### config.mk
export PLATFORM = ihp-sg13g2
export DESIGN_NAME = onchip_mem_port_arbiter
export DESIGN_NICKNAME = d
export VERILOG_FILES = /design/src/rtl/onchip_mem_port_arbiter.sv
export SDC_FILE = /design/constraint.sdc
export NUM_CORES = 1
export LEC_CHECK = 0
export BUFFER_PORTS_ARGS = -buffer_cell sg13g2_buf_2
export CAP_MARGIN = 20
export CELL_PAD_IN_SITES_DETAIL_PLACEMENT = 1
export CELL_PAD_IN_SITES_GLOBAL_PLACEMENT = 1
export CORE_ASPECT_RATIO = 0.8
export CORE_UTILIZATION = 20
export CTS_BUF_LIST = sg13g2_buf_4
export CTS_CLUSTER_DIAMETER = 30
export CTS_CLUSTER_SIZE = 7
export DETAILED_ROUTE_END_ITERATION = 7
export HOLD_SLACK_MARGIN = 0.02
export PLACE_DENSITY_LB_ADDON = 0.1
export SKIP_CTS_REPAIR_TIMING = 1
export SYNTH_ARGS = -nofsm -noshare
export SYNTH_HDL_FRONTEND = slang
export SYNTH_SLANG_ARGS = --single-unit
### constraint.sdc
create_clock -name clk -period 2.1 [get_ports clk]
set_clock_uncertainty 0.1 [all_clocks]
set_input_delay 0.42 -clock clk [delete_from_list [all_inputs] [get_ports clk]]
set_output_delay 0.42 -clock clk [all_outputs]
set_load 0.02 [all_outputs]
### src/rtl/onchip_mem_port_arbiter.sv
// Round-robin arbiter sharing RAM port s1 between two Avalon-MM requesters.
// After reset the RAM is optionally zero-filled before any requester is granted.
module onchip_mem_port_arbiter #(
    parameter int ADDR_W     = 7,
    parameter int DATA_W     = 64,
    parameter int DEPTH      = 128,
    parameter int INIT_CLEAR = 1
) (
    input  logic                  clk,
    input  logic                  reset_n,

    input  logic [ADDR_W-1:0]     req0_address,
    input  logic [DATA_W/8-1:0]   req0_byteenable,
    input  logic                  req0_read,
    input  logic                  req0_write,
    input  logic [DATA_W-1:0]     req0_writedata,
    output logic                  req0_waitrequest,
    output logic [DATA_W-1:0]     req0_readdata,
    output logic                  req0_readdatavalid,

    input  logic [ADDR_W-1:0]     req1_address,
    input  logic [DATA_W/8-1:0]   req1_byteenable,
    input  logic                  req1_read,
    input  logic                  req1_write,
    input  logic [DATA_W-1:0]     req1_writedata,
    output logic                  req1_waitrequest,
    output logic [DATA_W-1:0]     req1_readdata,
    output logic                  req1_readdatavalid,

    output logic [ADDR_W-1:0]     mem_address,
    output logic [DATA_W/8-1:0]   mem_byteenable,
    output logic                  mem_chipselect,
    output logic                  mem_write,
    output logic [DATA_W-1:0]     mem_writedata,
    output logic                  mem_clken,
    input  logic [DATA_W-1:0]     mem_readdata,
    output logic                  init_done
);

    localparam int                BE_W = DATA_W / 8;
    localparam logic [ADDR_W-1:0] LAST = ADDR_W'(DEPTH - 1);

    typedef enum logic {S_INIT, S_ARB} state_t;

    state_t            r_state, w_state_nxt;
    logic [ADDR_W-1:0] r_cnt, w_cnt_nxt;
    logic              r_init_done, w_init_done_nxt;
    logic              r_rr, w_rr_nxt;
    logic              r_vld_p1, r_id_p1;
    logic              w_vld_p0, w_id_p0;
    logic              w_act0, w_act1, w_gnt0, w_gnt1;

    assign w_act0 = req0_read | req0_write;
    assign w_act1 = req1_read | req1_write;
    // r_rr == 0 favours req0 when both are active.
    assign w_gnt0 = w_act0 & (~w_act1 | ~r_rr);
    assign w_gnt1 = w_act1 & ~w_gnt0;

    always_comb begin
        w_state_nxt      = r_state;
        w_cnt_nxt        = r_cnt;
        w_init_done_nxt  = r_init_done;
        w_rr_nxt         = r_rr;
        w_vld_p0         = 1'b0;
        w_id_p0          = 1'b0;
        req0_waitrequest = 1'b1;
        req1_waitrequest = 1'b1;
        mem_address      = '0;
        mem_byteenable   = '0;
        mem_chipselect   = 1'b0;
        mem_write        = 1'b0;
        mem_writedata    = '0;

        // Outputs stay in their idle values while reset is held.
        if (reset_n) begin
            case (r_state)
                S_INIT: begin
                    mem_chipselect = 1'b1;
                    mem_write      = 1'b1;
                    mem_address    = r_cnt;
                    mem_byteenable = '1;
                    if (r_cnt == LAST) begin
                        w_state_nxt     = S_ARB;
                        w_init_done_nxt = 1'b1;
                    end else begin
                        w_cnt_nxt = r_cnt + 1'b1;
                    end
                end
                S_ARB: begin
                    if (w_gnt0) begin
                        req0_waitrequest = 1'b0;
                        mem_chipselect   = 1'b1;
                        mem_write        = req0_write;
                        mem_address      = req0_address;
                        mem_byteenable   = req0_byteenable;
                        mem_writedata    = req0_writedata;
                        w_rr_nxt         = 1'b1;
                        w_vld_p0         = ~req0_write;
                        w_id_p0          = 1'b0;
                    end else if (w_gnt1) begin
                        req1_waitrequest = 1'b0;
                        mem_chipselect   = 1'b1;
                        mem_write        = req1_write;
                        mem_address      = req1_address;
                        mem_byteenable   = req1_byteenable;
                        mem_writedata    = req1_writedata;
                        w_rr_nxt         = 1'b0;
                        w_vld_p0         = ~req1_write;
                        w_id_p0          = 1'b1;
                    end
                end
            endcase
        end
    end

    always_ff @(posedge clk or negedge reset_n) begin
        if (!reset_n) begin
            r_state     <= (INIT_CLEAR != 0) ? S_INIT : S_ARB;
            r_cnt       <= '0;
            r_init_done <= (INIT_CLEAR == 0);
            r_rr        <= 1'b0;
            r_vld_p1    <= 1'b0;
            r_id_p1     <= 1'b0;
        end else begin
            r_state     <= w_state_nxt;
            r_cnt       <= w_cnt_nxt;
            r_init_done <= w_init_done_nxt;
            r_rr        <= w_rr_nxt;
            r_vld_p1    <= w_vld_p0;
            r_id_p1     <= w_id_p0;
        end
    end

    // Read return: RAM data arrives one cycle after the grant.
    assign req0_readdata      = mem_readdata;
    assign req1_readdata      = mem_readdata;
    assign req0_readdatavalid = r_vld_p1 & ~r_id_p1;
    assign req1_readdatavalid = r_vld_p1 &  r_id_p1;
    assign mem_clken          = 1'b1;
    assign init_done          = r_init_done;

    logic [BE_W-1:0] w_be_unused;
    assign w_be_unused = '0;

endmodule

### ihp-sg13g2_excerpts/config.mk
# Some lines of ihp-sg13g2/config.mk
# The design's config.mk overrides what is set with ?=.
export DONT_USE_CELLS += \
sg13g2_lgcp_1 \
sg13g2_sighold \
sg13g2_slgcp_1 \
sg13g2_dfrbp_2
export MIN_ROUTING_LAYER    ?= Metal2
export MAX_ROUTING_LAYER    ?= Metal5
### ihp-sg13g2_excerpts/tech.lef
# Some lines of ihp-sg13g2/lef/sg13g2_tech.lef
LAYER Metal2
  TYPE ROUTING ;
  DIRECTION VERTICAL ;
  PITCH 0.48 ;
  WIDTH 0.20 ;
END Metal2
LAYER Metal3
  TYPE ROUTING ;
  DIRECTION HORIZONTAL ;
  PITCH 0.42 ;
  WIDTH 0.20 ;
END Metal3
LAYER Metal4
  TYPE ROUTING ;
  DIRECTION VERTICAL ;
  PITCH 0.48 ;
  WIDTH 0.20 ;
END Metal4
LAYER Metal5
  TYPE ROUTING ;
  DIRECTION HORIZONTAL ;
  PITCH 0.42 ;
  WIDTH 0.20 ;
END Metal5
# Some lines of ihp-sg13g2/lef/sg13g2_stdcell.lef
SITE CoreSite
  CLASS CORE ;
  SIZE 0.48 BY 3.78 ;
END CoreSite
### ihp-sg13g2_excerpts/setRC.tcl
# Some lines of ihp-sg13g2/setRC.tcl
# Resistance in kohm and capacitance in pF, per um of wire. Final timing uses extracted values instead.
set_layer_rc -layer Metal2 -resistance 2.53519E-03 -capacitance 1.69121E-04
set_layer_rc -layer Metal3 -resistance 1.54329E-03 -capacitance 1.82832E-04
set_layer_rc -layer Metal4 -resistance 6.31424E-04 -capacitance 1.66454E-04
set_layer_rc -layer Metal5 -resistance 6.84051E-04 -capacitance 8.57431E-05
set_wire_rc -signal -resistance 2.07259E-03 -capacitance 1.73072E-04
set_wire_rc -clock -resistance 2.48603E-03 -capacitance 1.44812E-04
### ihp-sg13g2_excerpts/cells.lib
/* An excerpt, not the whole library; the values are those that the flow read. It holds, for a
   selection of cell families, the type with the most total area after synthesis of the first run.
   It also covers part of the worst setup path after layout of the first run. Delay tables are given
   for some arcs of that path. Of an arc's conditions, only those that set its delay on the path are
   kept. Other cells, attributes and tables are omitted. */
/* ihp-sg13g2/lib/sg13g2_stdcell_typ_1p20V_25C.lib */
library (sg13g2_stdcell_typ_1p20V_25C) {
  delay_model : table_lookup;
  capacitive_load_unit (1,pf);
  leakage_power_unit : "1pW";
  time_unit : "1ns";
  voltage_unit : "1V";
  nom_temperature : 25;
  nom_voltage : 1.2;
  operating_conditions (sg13g2_stdcell_typ_1p20V_25C) {
    process : 1;
    temperature : 25;
    voltage : 1.2;
  }
  lu_table_template (TIMING_DELAY_7x7ds1) {
    variable_1 : input_net_transition;
    variable_2 : total_output_net_capacitance;
  }
  cell (sg13g2_a22oi_1) {
    area : 10.8486;
    cell_leakage_power : 138.865;
    pin (Y) {
      direction : "output";
      function : "!((A1*A2)+(B1*B2))";
      timing () {
        related_pin : "A2";
        timing_sense : negative_unate;
        timing_type : combinational;
        when : "(A1 * B1)";
        cell_fall (TIMING_DELAY_7x7ds1) {
          index_1 ("0.0186, 0.0966, 0.174, 0.3294, 0.6408, 1.263, 2.5074");
          index_2 ("0.001, 0.0234, 0.039, 0.0648, 0.108, 0.18, 0.3");
          values ( \
            "0.0483823, 0.143352, 0.207556, 0.313234, 0.489833, 0.783476, 1.27286", \
            "0.0785711, 0.180684, 0.24529, 0.35105, 0.527692, 0.821877, 1.31111", \
            "0.0991092, 0.213344, 0.280313, 0.387183, 0.563914, 0.857796, 1.34772", \
            "0.128457, 0.267354, 0.341973, 0.455268, 0.635353, 0.929886, 1.41931", \
            "0.169431, 0.35269, 0.443231, 0.572798, 0.768603, 1.07312, 1.56514", \
            "0.22376, 0.479604, 0.596449, 0.759849, 0.99071, 1.33081, 1.84813", \
            "0.296955, 0.653392, 0.818748, 1.03711, 1.3335, 1.7479, 2.33821" \
          );
        }
      }
    }
    pin (A1) {
      direction : "input";
      capacitance : 0.00310361;
    }
    pin (A2) {
      direction : "input";
      capacitance : 0.00309569;
    }
    pin (B1) {
      direction : "input";
      capacitance : 0.00303787;
    }
    pin (B2) {
      direction : "input";
      capacitance : 0.00301539;
    }
  }
  cell (sg13g2_buf_1) {
    area : 7.2576;
    cell_leakage_power : 110.317;
    pin (X) {
      direction : "output";
      function : "A";
    }
    pin (A) {
      direction : "input";
      capacitance : 0.00226339;
    }
  }
  cell (sg13g2_buf_2) {
    area : 9.072;
    pin (X) {
      direction : "output";
      function : "A";
      timing () {
        related_pin : "A";
        timing_sense : positive_unate;
        timing_type : combinational;
        cell_rise (TIMING_DELAY_7x7ds1) {
          index_1 ("0.0186, 0.0966, 0.174, 0.3294, 0.6408, 1.263, 2.5074");
          index_2 ("0.001, 0.0468, 0.078, 0.1296, 0.216, 0.36, 0.6");
          values ( \
            "0.0560683, 0.126202, 0.169967, 0.241918, 0.362315, 0.562233, 0.895548", \
            "0.0935084, 0.164723, 0.20844, 0.280341, 0.400506, 0.601202, 0.934418", \
            "0.117733, 0.190429, 0.234213, 0.306203, 0.42641, 0.626761, 0.960431", \
            "0.152792, 0.229717, 0.272788, 0.344359, 0.46425, 0.664215, 0.997503", \
            "0.200937, 0.287749, 0.330368, 0.401223, 0.520785, 0.719891, 1.05289", \
            "0.26609, 0.368462, 0.411913, 0.48229, 0.601108, 0.800279, 1.13212", \
            "0.354724, 0.48041, 0.528316, 0.600564, 0.719995, 0.917843, 1.24889" \
          );
        }
      }
    }
    pin (A) {
      direction : "input";
      capacitance : 0.00261926;
    }
  }
  cell (sg13g2_dfrbpq_1) {
    area : 48.9888;
    cell_leakage_power : 510.516;
    pin (Q) {
      direction : "output";
      function : "IQ";
    }
    pin (CLK) {
      direction : "input";
      capacitance : 0.00276968;
    }
    pin (D) {
      direction : "input";
      capacitance : 0.00141962;
    }
    pin (RESET_B) {
      direction : "input";
      capacitance : 0.00508666;
    }
    ff (IQ,IQN) {
      clear : "RESET_B'";
      clocked_on : "CLK";
      next_state : "D";
    }
  }
  cell (sg13g2_nor2_1) {
    area : 7.2576;
    pin (Y) {
      direction : "output";
      function : "!(A+B)";
      timing () {
        related_pin : "B";
        timing_sense : negative_unate;
        timing_type : combinational;
        cell_rise (TIMING_DELAY_7x7ds1) {
          index_1 ("0.0186, 0.0966, 0.174, 0.3294, 0.6408, 1.263, 2.5074");
          index_2 ("0.001, 0.0234, 0.039, 0.0648, 0.108, 0.18, 0.3");
          values ( \
            "0.0354437, 0.167884, 0.257977, 0.406183, 0.654438, 1.06774, 1.75696", \
            "0.0583183, 0.203188, 0.293381, 0.442158, 0.690831, 1.10461, 1.79402", \
            "0.0706742, 0.236449, 0.327929, 0.476635, 0.725244, 1.14, 1.82824", \
            "0.0875366, 0.294866, 0.395804, 0.54924, 0.798443, 1.21217, 1.90141", \
            "0.110238, 0.382659, 0.507416, 0.682432, 0.944948, 1.36212, 2.05097", \
            "0.139966, 0.503209, 0.664244, 0.885028, 1.19355, 1.64636, 2.34522", \
            "0.178398, 0.659607, 0.878351, 1.16965, 1.5666, 2.11326, 2.89652" \
          );
        }
      }
    }
    pin (A) {
      direction : "input";
      capacitance : 0.00304068;
    }
    pin (B) {
      direction : "input";
      capacitance : 0.00291906;
    }
  }
}
* Use of the excerpt's cells after synthesis of the first run
** Cells by type
- buf_1 :: count 138, total area 1001.5 sq um
- a22oi_1 :: count 71, total area 770.3 sq um
- dfrbpq_1 :: count 12, total area 587.9 sq um
- nor2_1 :: count 73, total area 529.8 sq um
- types not in the excerpt (22) :: count 109, total area 1328.1 sq um
- total :: count 403, total area 4217.6 sq um

* Cell delays on the worst setup path of the routed design of the first run
With extracted wires. A load is pins plus wire; the timer also models wire resistance, so a delay can differ from the table's value at that load.
** Start of the path
- Path type :: input -> output
- Arrival at the input port :: 0.4200 ns
** Arc by arc
- buf_2 :: pins A -> X, edges fall -> fall, input wire delay 0.0000 ns, input transition 0.0000 ns, load 0.0151 pF, arc delay 0.0712 ns, arrival at the output 0.4912 ns
- or2_1 :: pins B -> X, edges fall -> fall, input wire delay 0.0002 ns, input transition 0.0346 ns, load 0.0130 pF, arc delay 0.1272 ns, arrival at the output 0.6186 ns
- a21oi_2 :: pins A2 -> Y, edges fall -> rise, input wire delay 0.0002 ns, input transition 0.0562 ns, load 0.0139 pF, arc delay 0.1028 ns, arrival at the output 0.7216 ns
- buf_2 :: pins A -> X, edges rise -> rise, input wire delay 0.0003 ns, input transition 0.0832 ns, load 0.0429 pF, arc delay 0.1511 ns, arrival at the output 0.8730 ns
- buf_1 :: pins A -> X, edges rise -> rise, input wire delay 0.0016 ns, input transition 0.0968 ns, load 0.0425 pF, arc delay 0.2021 ns, arrival at the output 1.0767 ns
- a22oi_1 :: pins A2 -> Y, edges rise -> fall, input wire delay 0.0013 ns, input transition 0.1783 ns, load 0.0067 pF, arc delay 0.1291 ns, arrival at the output 1.2071 ns
- nor2_1 :: pins B -> Y, edges fall -> rise, input wire delay 0.0001 ns, input transition 0.0799 ns, load 0.0052 pF, arc delay 0.0802 ns, arrival at the output 1.2874 ns
- buf_2 :: pins A -> X, edges rise -> rise, input wire delay 0.0001 ns, input transition 0.0698 ns, load 0.0286 pF, arc delay 0.1229 ns, arrival at the output 1.4103 ns
** End of the path
- Arrival time :: 1.4111 ns
- Data required time :: 1.5800 ns
- Path slack :: 0.1689 ns

==> summary.txt, run 1 <==
Run status
  • Outcome: completed

Critical path
  • Crit path arrival time: 1.41 ns
  • Reg2reg setup slack: between 1 and 1.5 ns
  • Required time of the critical path: ~1.6 ns
  • Critical Path Fanout Max: 8
  • CP Capture Type: primary output
  • CP Class: in2out
  • Setup crit start kind: input pin
  • Worst R2R Path Depth: 4

Floorplanning
  • Die area: 32600 um^2
  • Tap cells: 0
  • Core area: a little over 20000 um^2
  • Initial Util: roughly a fifth
  • DIE WIDTH: ~200 um
  • Num ports: around 440
  • Die Ht: between 150 and 200 um
  • Row Count: 34

Finish
  • P&R area growth vs syn: 27.7%
  • Ant diodes: 0
  • Share of layout cells above drive strength 1: roughly half
  • Commonest non-fill, non-tap cell in the layout: buf_2
  • NumNets Final: slightly below 800
  • Reg area: 588 um^2
  • Most frequent cells in the layout: buf_2 (258), nor2_1 (73), a22oi_1 (71), buf_1 (36), nand3_1 (26)
  • Multi-input gate area: ~2100 um^2
  • Post-route cell area: between 5000 and 6000 um^2
  • Fillcell total: 1696

Global routing
  • Initial antenna violation count: 0
  • Largest net degree at the start of global routing: 9
  • First-pass GRT wire length: approximately 26 mm
  • Vias in the first global route: about 3300
  • All-Layer GR Usage: between 7 and 8%
  • Remaining Overflow, GRT: 0

Routing
  • Metal3 routed WL: around 8.8 mm
  • Wl on Metal2: 9.40 mm
  • Drt initial violations: approximately 170
  • WL Metal4: 485 um
  • Drt first pass iters: 4
  • Drt wl/cell: roughly 34 um
  • Drt total wl: about 19 mm
  • Via count: ~3100
  • Drc violations: 0
  • Vias per cell: roughly 5.7
  • Routed Antenna Nets: 0

Pwr
  • Leakage Power: about 930 nW
  • Peak VDD IR: 1.52 mV
  • Sequential Power Share: about a third
  • Clock Power Share: about 6.5%
  • Pwr/cell area: about 300 nW/um^2
  • Net Sw Power: slightly below 0.7 mW
  • Internal power: between 0.8 and 0.9 mW
  • Sw frac: approximately 44%
  • Logic pwr share: approximately three fifths

Placement
  • Hpwl dp: ~17 mm
  • I/O Buffers: 249
  • Post-DP Area: 5350 um^2
  • Final GP Congestion: 0.593

STA
  • Max-fanout violation count: 0
  • Clock period minus worst slack: between 1.5 and 2 ns
  • Rel. slew slack: 92.6%
  • Worst slew pin tran: approximately 0.19 ns
  • Setup Viol. Count Final: 0
  • Highest Clock Rate: roughly 520 MHz
  • RSZ-0062 raised after global routing: false
  • Setup TNS: 0 ns
  • Hold_ws: between 0.15 and 0.2 ns
  • Final period util: roughly nine tenths
  • Max-slew violation count: 0
  • Final hold vios: 0

Run
  • Max-cap violations: 0

Logic synthesis
  • Synthesized area: ~4200 um^2
  • Synthesized Nets: between 600 and 700
  • Cells after Synth: between 400 and 500
  • Synth warn: 1
  • Mean cell area of the mapped netlist: 10.5 um^2
  • Top FF cell, synth: dfrbpq_1
  • Sequential area share after synthesis: roughly 14%
  • Synth unique cells: 26
  • #FFs+latches synth: 12

Clock tree
  • Root Buffer: buf_4
  • CTS tree: done
  • Clock Path Buffers: 2
  • Clk sink count: 12
  • Num CTS Buffers: 3
  • Skew-Pair Late Insertion Delay: 0.17 ns
  • CTS clock-pin slew for the worst setup and hold paths: about 0.050 ns
  • H-Tree Depth: 1

Worst hold path
  • Hold Crit Depth: 1
  • Worst hold-check path type: reg2reg
-- final cells by class --
cell class / instances / share of cell area (%)
Sequential cell: 12 / 10.9
Multi-Input combinational cell: 227 / 38.9
Clock buffer: 3 / 0.808
Timing Repair Buffer: 295 / 48.7
Inverter: 5 / 0.505
Tie cell: 1 / 0.135
-- path summary, 6_finish.rpt --
check	to	start
max in group asynchronous	r_cnt[5]	reset_n
min in group asynchronous	r_rr	reset_n
setup reg to reg	r_cnt[5]	r_state
setup / recovery	mem_writedata[54]	req0_write
hold reg to reg	init_done	init_done
hold / removal	init_done	init_done
-- through the flow --
stage	utilization [%]	power, mW	instances	setup slack, ns
floorplan	-	1.30	403	0.517
global placement	25.7	1.48	540	0.160
detailed placement	25.7	1.49	540	0.156
CTS	25.9	1.59	543	0.151
global route	25.9	1.70	543	0.0753
finish	25.9	1.57	543	0.169
-- critical path, stage by stage --
cell and delay [ns]:
buf_2 0.07, or2_1 0.13, a21oi_2 0.10, buf_2 0.15, buf_1 0.20, a22oi_1 0.13
nor2_1 0.08, buf_2 0.12
-- flip-flops by register name (all words and copies together), names as in the netlist --
register,count
r_rr,1
init_done,1
r_cnt,7
r_vld_p1,1
r_id_p1,1
r_state,1
-- routing by layer --
metal	share of wire, %	GRT usage, %	vias to the layer above
Metal5	0.10	0	-
Metal2	50	17.0	1492
Metal3	47	12.0	81
Metal1	-	-	1539
Metal4	2.6	0.451	4
-- logic make-up after synthesis --
group | synth area share [%]
compound gates | 22.9
simple gates | 25.5
buf+inv | 36.2
flops | 13.9
other cells | 0.172
mux | 1.29
-- power by group through the flow --
stage / clock, mW / sequential, mW / combinational, mW
global route: 0.115 / 0.517 / 1.07
detailed placement: 0 / 0.507 / 0.980
finish: 0.103 / 0.499 / 0.969
floorplan: 0 / 0.485 / 0.811
global placement: 0 / 0.506 / 0.977
CTS: 0.106 / 0.503 / 0.983
-- Yosys cell counts (3+ instances only) --
cell / number / area, um^2
and2_1: 4 / 36.3
nand2_1: 13 / 94.3
nand3_1: 26 / 236
buf_8: 16 / 377
mux2_1: 3 / 54.4
inv_1: 5 / 27.2
a21oi_1: 9 / 81.6
o21ai_1: 8 / 72.6
a22oi_1: 71 / 770
buf_1: 138 / 1000
dfrbpq_1: 12 / 588
nand2b_1: 5 / 45.4
nor2_1: 73 / 530
Power figures use the tool's default switching activity.
==> run 2, diff against run 1 <==
Settings changed: CORE_UTILIZATION 20 to 16.
Clock period 2.1 ns to 1.6 ns, I/O delays scaled along.
==> summary.txt, run 2 (synthesized netlist as in run 1, its figures left out) <==
Run status
  • Outcome: completed

Finish
  • P&R area growth vs syn: 50.3%
  • Reg area: 591 um^2 (+0.62%)
  • Most frequent cells in the layout: buf_2 (255), nor2_1 (71), a22oi_1 (71), buf_1 (28)
  • Commonest non-fill, non-tap cell in the layout: buf_2
  • Max reg flops: 7 (unchanged)
  • Core Util, Final: 24.4% (-1.5 points)
  • Share of layout cells above drive strength 1: 54.4% (+4.7 points)
  • Largest Register: r_cnt
  • NumNets Final: 800 (+3.5%)
  • Multi-input gate area: 2110 um^2 (+0.35%)
  • Fillcell total: 2053 (+21%)
  • Ant diodes: 0 (unchanged)
  • Post-route cell area: 6340 um^2 (+18%)

STA
  • RSZ-0062 raised after global routing: true
  • Max-fanout violation count: 0 (unchanged)
  • Max-slew violation count: 0 (unchanged)
  • Highest Clock Rate: 633 MHz
  • Rel. slew slack: 91.8% (-0.79 points)
  • Final hold vios: 0 (unchanged)
  • Worst slew pin tran: 0.205 ns (+0.0198 ns)
  • Final period util: 98.7%
  • Hold_ws: 0.190 ns (-0.00165 ns)
  • Setup Viol. Count Final: 0 (unchanged)
  • Clock period minus worst slack: around 1.6 ns

Clock tree
  • Skew-Pair Late Insertion Delay: 0.17 ns (about the same)
  • Root Buffer: buf_4
  • Clk sink count: 12 (unchanged)
  • CTS tree: done
  • CTS clock-pin slew for the worst setup and hold paths: 0.05 ns (about the same)
  • Num CTS Buffers: 3 (unchanged)
  • Clock Path Buffers: 2 (unchanged)
  • H-Tree Depth: 1 (unchanged)

Global routing
  • Remaining Overflow, GRT: 0 (unchanged)
  • All-Layer GR Usage: 6.17% (-1.0 points)
  • Vias in the first global route: 3366 (+1.4%)
  • First-pass GRT wire length: 27.1 mm (+3.8%)
  • Initial antenna violation count: 0 (unchanged)
  • Largest net degree at the start of global routing: 9 (unchanged)

Placement
  • I/O Buffers: 249 (unchanged)
  • Post-DP Area: 5840 um^2 (+9.2%)
  • Hpwl dp: 17.1 mm (+1.2%)
  • Final GP Congestion: 0.589 (-0.64%)

Routing
  • Drt initial violations: 209 (+27%)
  • Drt wl/cell: 34.1 um (-1.3%)
  • Via count: 3121 (+0.16%)
  • Drt first pass iters: 4 (unchanged)
  • Drc violations: 0 (unchanged)
  • Vias per cell: 5.48 (-4.6%)
  • Routed Antenna Nets: 0 (unchanged)
  • Drt total wl: 19.4 mm (+3.6%)

Pwr
  • Net Sw Power: 0.953 mW (+39%)
  • Logic pwr share: 67.8% (+6.1 points)
  • Sequential Power Share: 26.7% (-5.1 points)
  • Pwr/cell area: 388 nW/um^2 (+33%)
  • Clock Power Share: 5.5% (-1.0 points)
  • Peak VDD IR: 3.41 mV (+120%)
  • Internal power: 1.51 mW (+70%)
  • Leakage Power: 1220 nW (+31%)
  • Sw frac: 38.7% (-4.8 points)

Worst hold path
  • Hold Crit Depth: 1 (unchanged)
  • Worst hold-check path type: reg2reg

Critical path
  • CP Class: in2out
  • Setup crit start kind: input pin
  • Worst R2R Path Depth: 5 (+1)
  • Crit path arrival time: 1.16 ns (-0.25 ns)
  • Required time of the critical path: 1.18 ns (-0.40 ns)
  • CP Capture Type: primary output
  • Critical Path Fanout Max: 7 (-1)

Floorplanning
  • Tap cells: 0 (unchanged)
  • Core area: 26000 um^2 (+25%)
  • Num ports: 443 (unchanged)
  • Row Count: 38 (+12%)
  • Die Ht: 180 um (+9.3%)
  • Initial Util: 16.2% (-4.1 points)
  • DIE WIDTH: 217 um (+9.7%)
  • Die area: 39000 um^2 (+20%)

Run
  • Max-cap violations: 0 (unchanged)
-- run 2: worst max-delay path, stage by stage --
cell	delay [ns]
buf_8	0.06
or2_1	0.12
a21oi_2	0.15
buf_8	0.14
buf_16	0.07
a22oi_1	0.05
o21ai_1	0.11
buf_2	0.13
-- run 2: path summary, 6_finish.rpt --
path                             from        endpoint  slack (ns)
max                        req1_write  mem_address[2]        0.02
max reg2reg                      r_rr        r_vld_p1        0.58
min in group asynchronous     reset_n         r_state        0.27
max in group asynchronous     reset_n        r_cnt[0]        0.71
min                         init_done       init_done        0.19
min reg2reg                 init_done       init_done        0.19
-- run 2: routing by layer --
metal | GRT usage [%] | up-vias | wire length (um)
Metal5 | 0 | - | 1
Metal4 | 0.460 | 2 | 482
Metal3 | 10.5 | 48 | 9040
Metal2 | 14.1 | 1479 | 9880
Metal1 | - | 1592 | -
-- run 2: layout make-up --
class | instances | share of cell area, %
inverter | 5 | 0.458
tie | 1 | 0.114
multi-input combinational | 227 | 33.2
timing repair buffer | 322 | 56.2
clock buffer | 3 | 0.686
sequential | 12 | 9.32
-- run 2: metrics by stage --
stage	worst slack (ns)	TNS, ns	std cells	power [mW]
finish	0.0206	0	570	2.46
global placement	-0.0111	-0.0459	555	2.16
CTS	-0.0361	-0.523	558	2.31
detailed placement	-0.0253	-0.317	555	2.17
global route	-0.0604	-0.820	570	2.65
floorplan	0.217	0	403	1.70
-- run 2: power by group through the flow --
stage / Clock [mW] / Sequential [mW] / Combinational, mW
after floorplan: 0 / 0.637 / 1.06
after global placement: 0 / 0.665 / 1.50
after detailed placement: 0 / 0.664 / 1.51
after CTS: 0.139 / 0.658 / 1.52
after global routing: 0.152 / 0.675 / 1.82
final: 0.135 / 0.658 / 1.67
==> run 3, diff against run 2 <==
Settings changed: CELL_PAD_IN_SITES_DETAIL_PLACEMENT 1 to 2, CELL_PAD_IN_SITES_GLOBAL_PLACEMENT 1 to 2, CORE_ASPECT_RATIO 0.8 to 1.25, CORE_UTILIZATION 16 to 11.
==> summary.txt, run 3 (synthesized netlist as in run 1, its figures left out) <==
Run status
  • Outcome: completed

STA
  • Final hold vios: 0 (unchanged)
  • Setup Viol. Count Final: 0 (unchanged)
  • Hold_ws: 0.192 ns (+0.00212 ns)
  • Setup TNS: 0 ns (unchanged)
  • Clock period minus worst slack: 1.57 ns (-0.00481 ns)
  • Worst slew pin tran: 0.222 ns (+0.0168 ns)
  • Max-fanout violation count: 0 (unchanged)
  • RSZ-0062 raised after global routing: true
  • Final period util: 98.4% (-0.30 points)
  • Highest Clock Rate: 635 MHz (+0.31%)
  • Max-slew violation count: 0 (unchanged)
  • PnR worst setup slack: 0.0254 ns (+0.00481 ns)
  • Rel. slew slack: 91.2% (-0.67 points)

Critical path
  • Worst path max stage delay: 0.12 ns (-0.03 ns)
  • CP cell instances: buf_16, or2_1, a21oi_2, buf_8, buf_16, buf_8, a22oi_1, nor2_1, buf_2
  • Setup crit start kind: input pin
  • CP max-delay cell: or2_1
  • Crit path arrival time: 1.15 ns (about the same)
  • Critical R2R Launch: r_state
  • CP Capture Type: primary output
  • CP Class: in2out
  • Required time of the critical path: 1.18 ns (about the same)
  • Critical Path Fanout Max: 8 (+1)
  • Crit path launch: req1_write

Routing
  • Drt wl/cell: 37.2 um (+9.1%)
  • Drt total wl: 21.0 mm (+8.4%)
  • Drc violations: 0 (unchanged)
  • Drt initial violations: 113 (-46%)
  • Via count: 3152 (+0.99%)
  • Vias per cell: 5.57 (+1.7%)
  • Drt first pass iters: 4 (unchanged)
  • Routed Antenna Nets: 0 (unchanged)

Global routing
  • Remaining Overflow, GRT: 0 (unchanged)
  • Largest net degree at the start of global routing: 9 (unchanged)
  • GR Layer Usage Metal2: 12.2% (-1.9 points)
  • GR peak layer: Metal2
  • All-Layer GR Usage: 4.93% (-1.2 points)
  • GRT Metal4 Usage: 0.340% (-0.12 points)
  • First-pass GRT wire length: 29.5 mm (+8.8%)
  • Vias in the first global route: 3578 (+6.3%)
  • Initial antenna violation count: 0 (unchanged)
  • Metal3 Usage GRT: 7.72% (-2.8 points)

Placement
  • I/O Buffers: 249 (unchanged)
  • Post-DP Area: 5750 um^2 (-1.5%)
  • Placed cell count: 559 (+0.72%)
  • Place WS: -0.0942 ns (-0.0689 ns)
  • Hpwl dp: 18.7 mm (+9.5%)
  • Final GP Congestion: 0.582 (-1.2%)

Pwr
  • Peak VDD IR: 1.62 mV (-53%)
  • Sequential Power Share: 27.5% (+0.8 points)
  • Logic pwr share: 67.0% (-0.8 points)
  • Pwr/cell area: 391 nW/um^2 (+0.76%)
  • Leakage Power: 1980 nW (+63%)
  • Internal power: 1.45 mW (-3.7%)
  • Sw frac: 40.0% (+1.3 points)
  • Clock Power Share: 5.4% (about the same)
  • Net Sw Power: 0.968 mW (+1.6%)
  • Total power: 2.42 mW (-1.6%)

Finish
  • Share of layout cells above drive strength 1: 54.1% (-0.32 points)
  • Most frequent cells in the layout: buf_2 (259), nor2_1 (72), a22oi_1 (71), nand3_1 (26), buf_1 (26)
  • Max reg flops: 7 (unchanged)
  • P&R area growth vs syn: 46.7%
  • Post-route cell area: 6190 um^2 (-2.4%)
  • Core Util, Final: 16.4% (-8.0 points)
  • Commonest non-fill, non-tap cell in the layout: buf_2
  • NumNets Final: 796 (-0.50%)
  • Largest Register: r_cnt
  • Fin cells: 566 (-0.70%)
  • Ant diodes: 0 (unchanged)

Clock tree
  • Clk sink count: 12 (unchanged)
  • H-Tree Depth: 1 (unchanged)
  • Skew-Pair Late Insertion Delay: 0.17 ns (about the same)
  • Clock Path Buffers: 2 (unchanged)
  • CTS tree: done
  • Num CTS Buffers: 3 (unchanged)
  • Root Buffer: buf_4
  • CTS clock-pin slew for the worst setup and hold paths: 0.04 ns (about the same)

Floorplanning
  • Core area: 37600 um^2 (+45%)
  • Num ports: 443 (unchanged)
  • Row Count: 57 (+50%)
  • Die area: 53400 um^2 (+37%)
  • Die Ht: 254 um (+41%)
  • DIE WIDTH: 210 um (-2.9%)
  • Tap cells: 0 (unchanged)
  • Initial Util: 11.2% (-5.0 points)

Run
  • Max-cap violations: 0 (unchanged)

Worst hold path
  • Hold Crit Start: init_done
  • Worst hold-check path type: reg2reg
[run 3: cell types whose count changed in the layout (fill, tap and decap cells not counted), sizes merged]
| cell | delta |
|---|---|
| buf | -4 |
[run 3: critical path: cells and delay by family]
kind / cells / cell delay (ns)
compound gates: 2 / 0.18
simple gates: 2 / 0.20
buf+inv: 5 / 0.44
[run 3: cell type report]
| cell class | count | area, um^2 |
|---|---|---|
| fill | 2932 | 31500 |
| timing repair buffer | 318 | 3420 |
| multi-input combinational | 227 | 2100 |
| sequential | 12 | 590 |
| clock buffer | 3 | 43.5 |
| inverter | 5 | 29.0 |
| tie | 1 | 7.26 |
[run 3: path summary, 6_finish.rpt]
path	end	slack [ns]	cells after the start
worst min-delay path	init_done	0.19	1
worst max-delay path	mem_writedata[38]	0.03	9
max in group asynchronous	r_cnt[1]	0.80	3
min in group asynchronous	r_cnt[3]	0.54	2
worst min register to register	init_done	0.19	1
worst max register to register	r_cnt[3]	0.54	5
[run 3: power by group through the flow]
stage / sequential [mW] / combinational [mW] / clock [mW]
2_1_floorplan: 0.637 / 1.06 / 0
3_3_place_gp: 0.672 / 1.49 / 0
3_5_place_dp: 0.674 / 1.50 / 0
4_1_cts: 0.670 / 1.50 / 0.137
5_1_grt: 0.687 / 1.79 / 0.146
6_report: 0.666 / 1.62 / 0.132
[run 3: metal layers]
metal	wire, um	vias to the layer above
Metal1	-	1590
Metal2	11400	1499
Metal3	9300	63
Metal4	303	0
Metal5	0	-
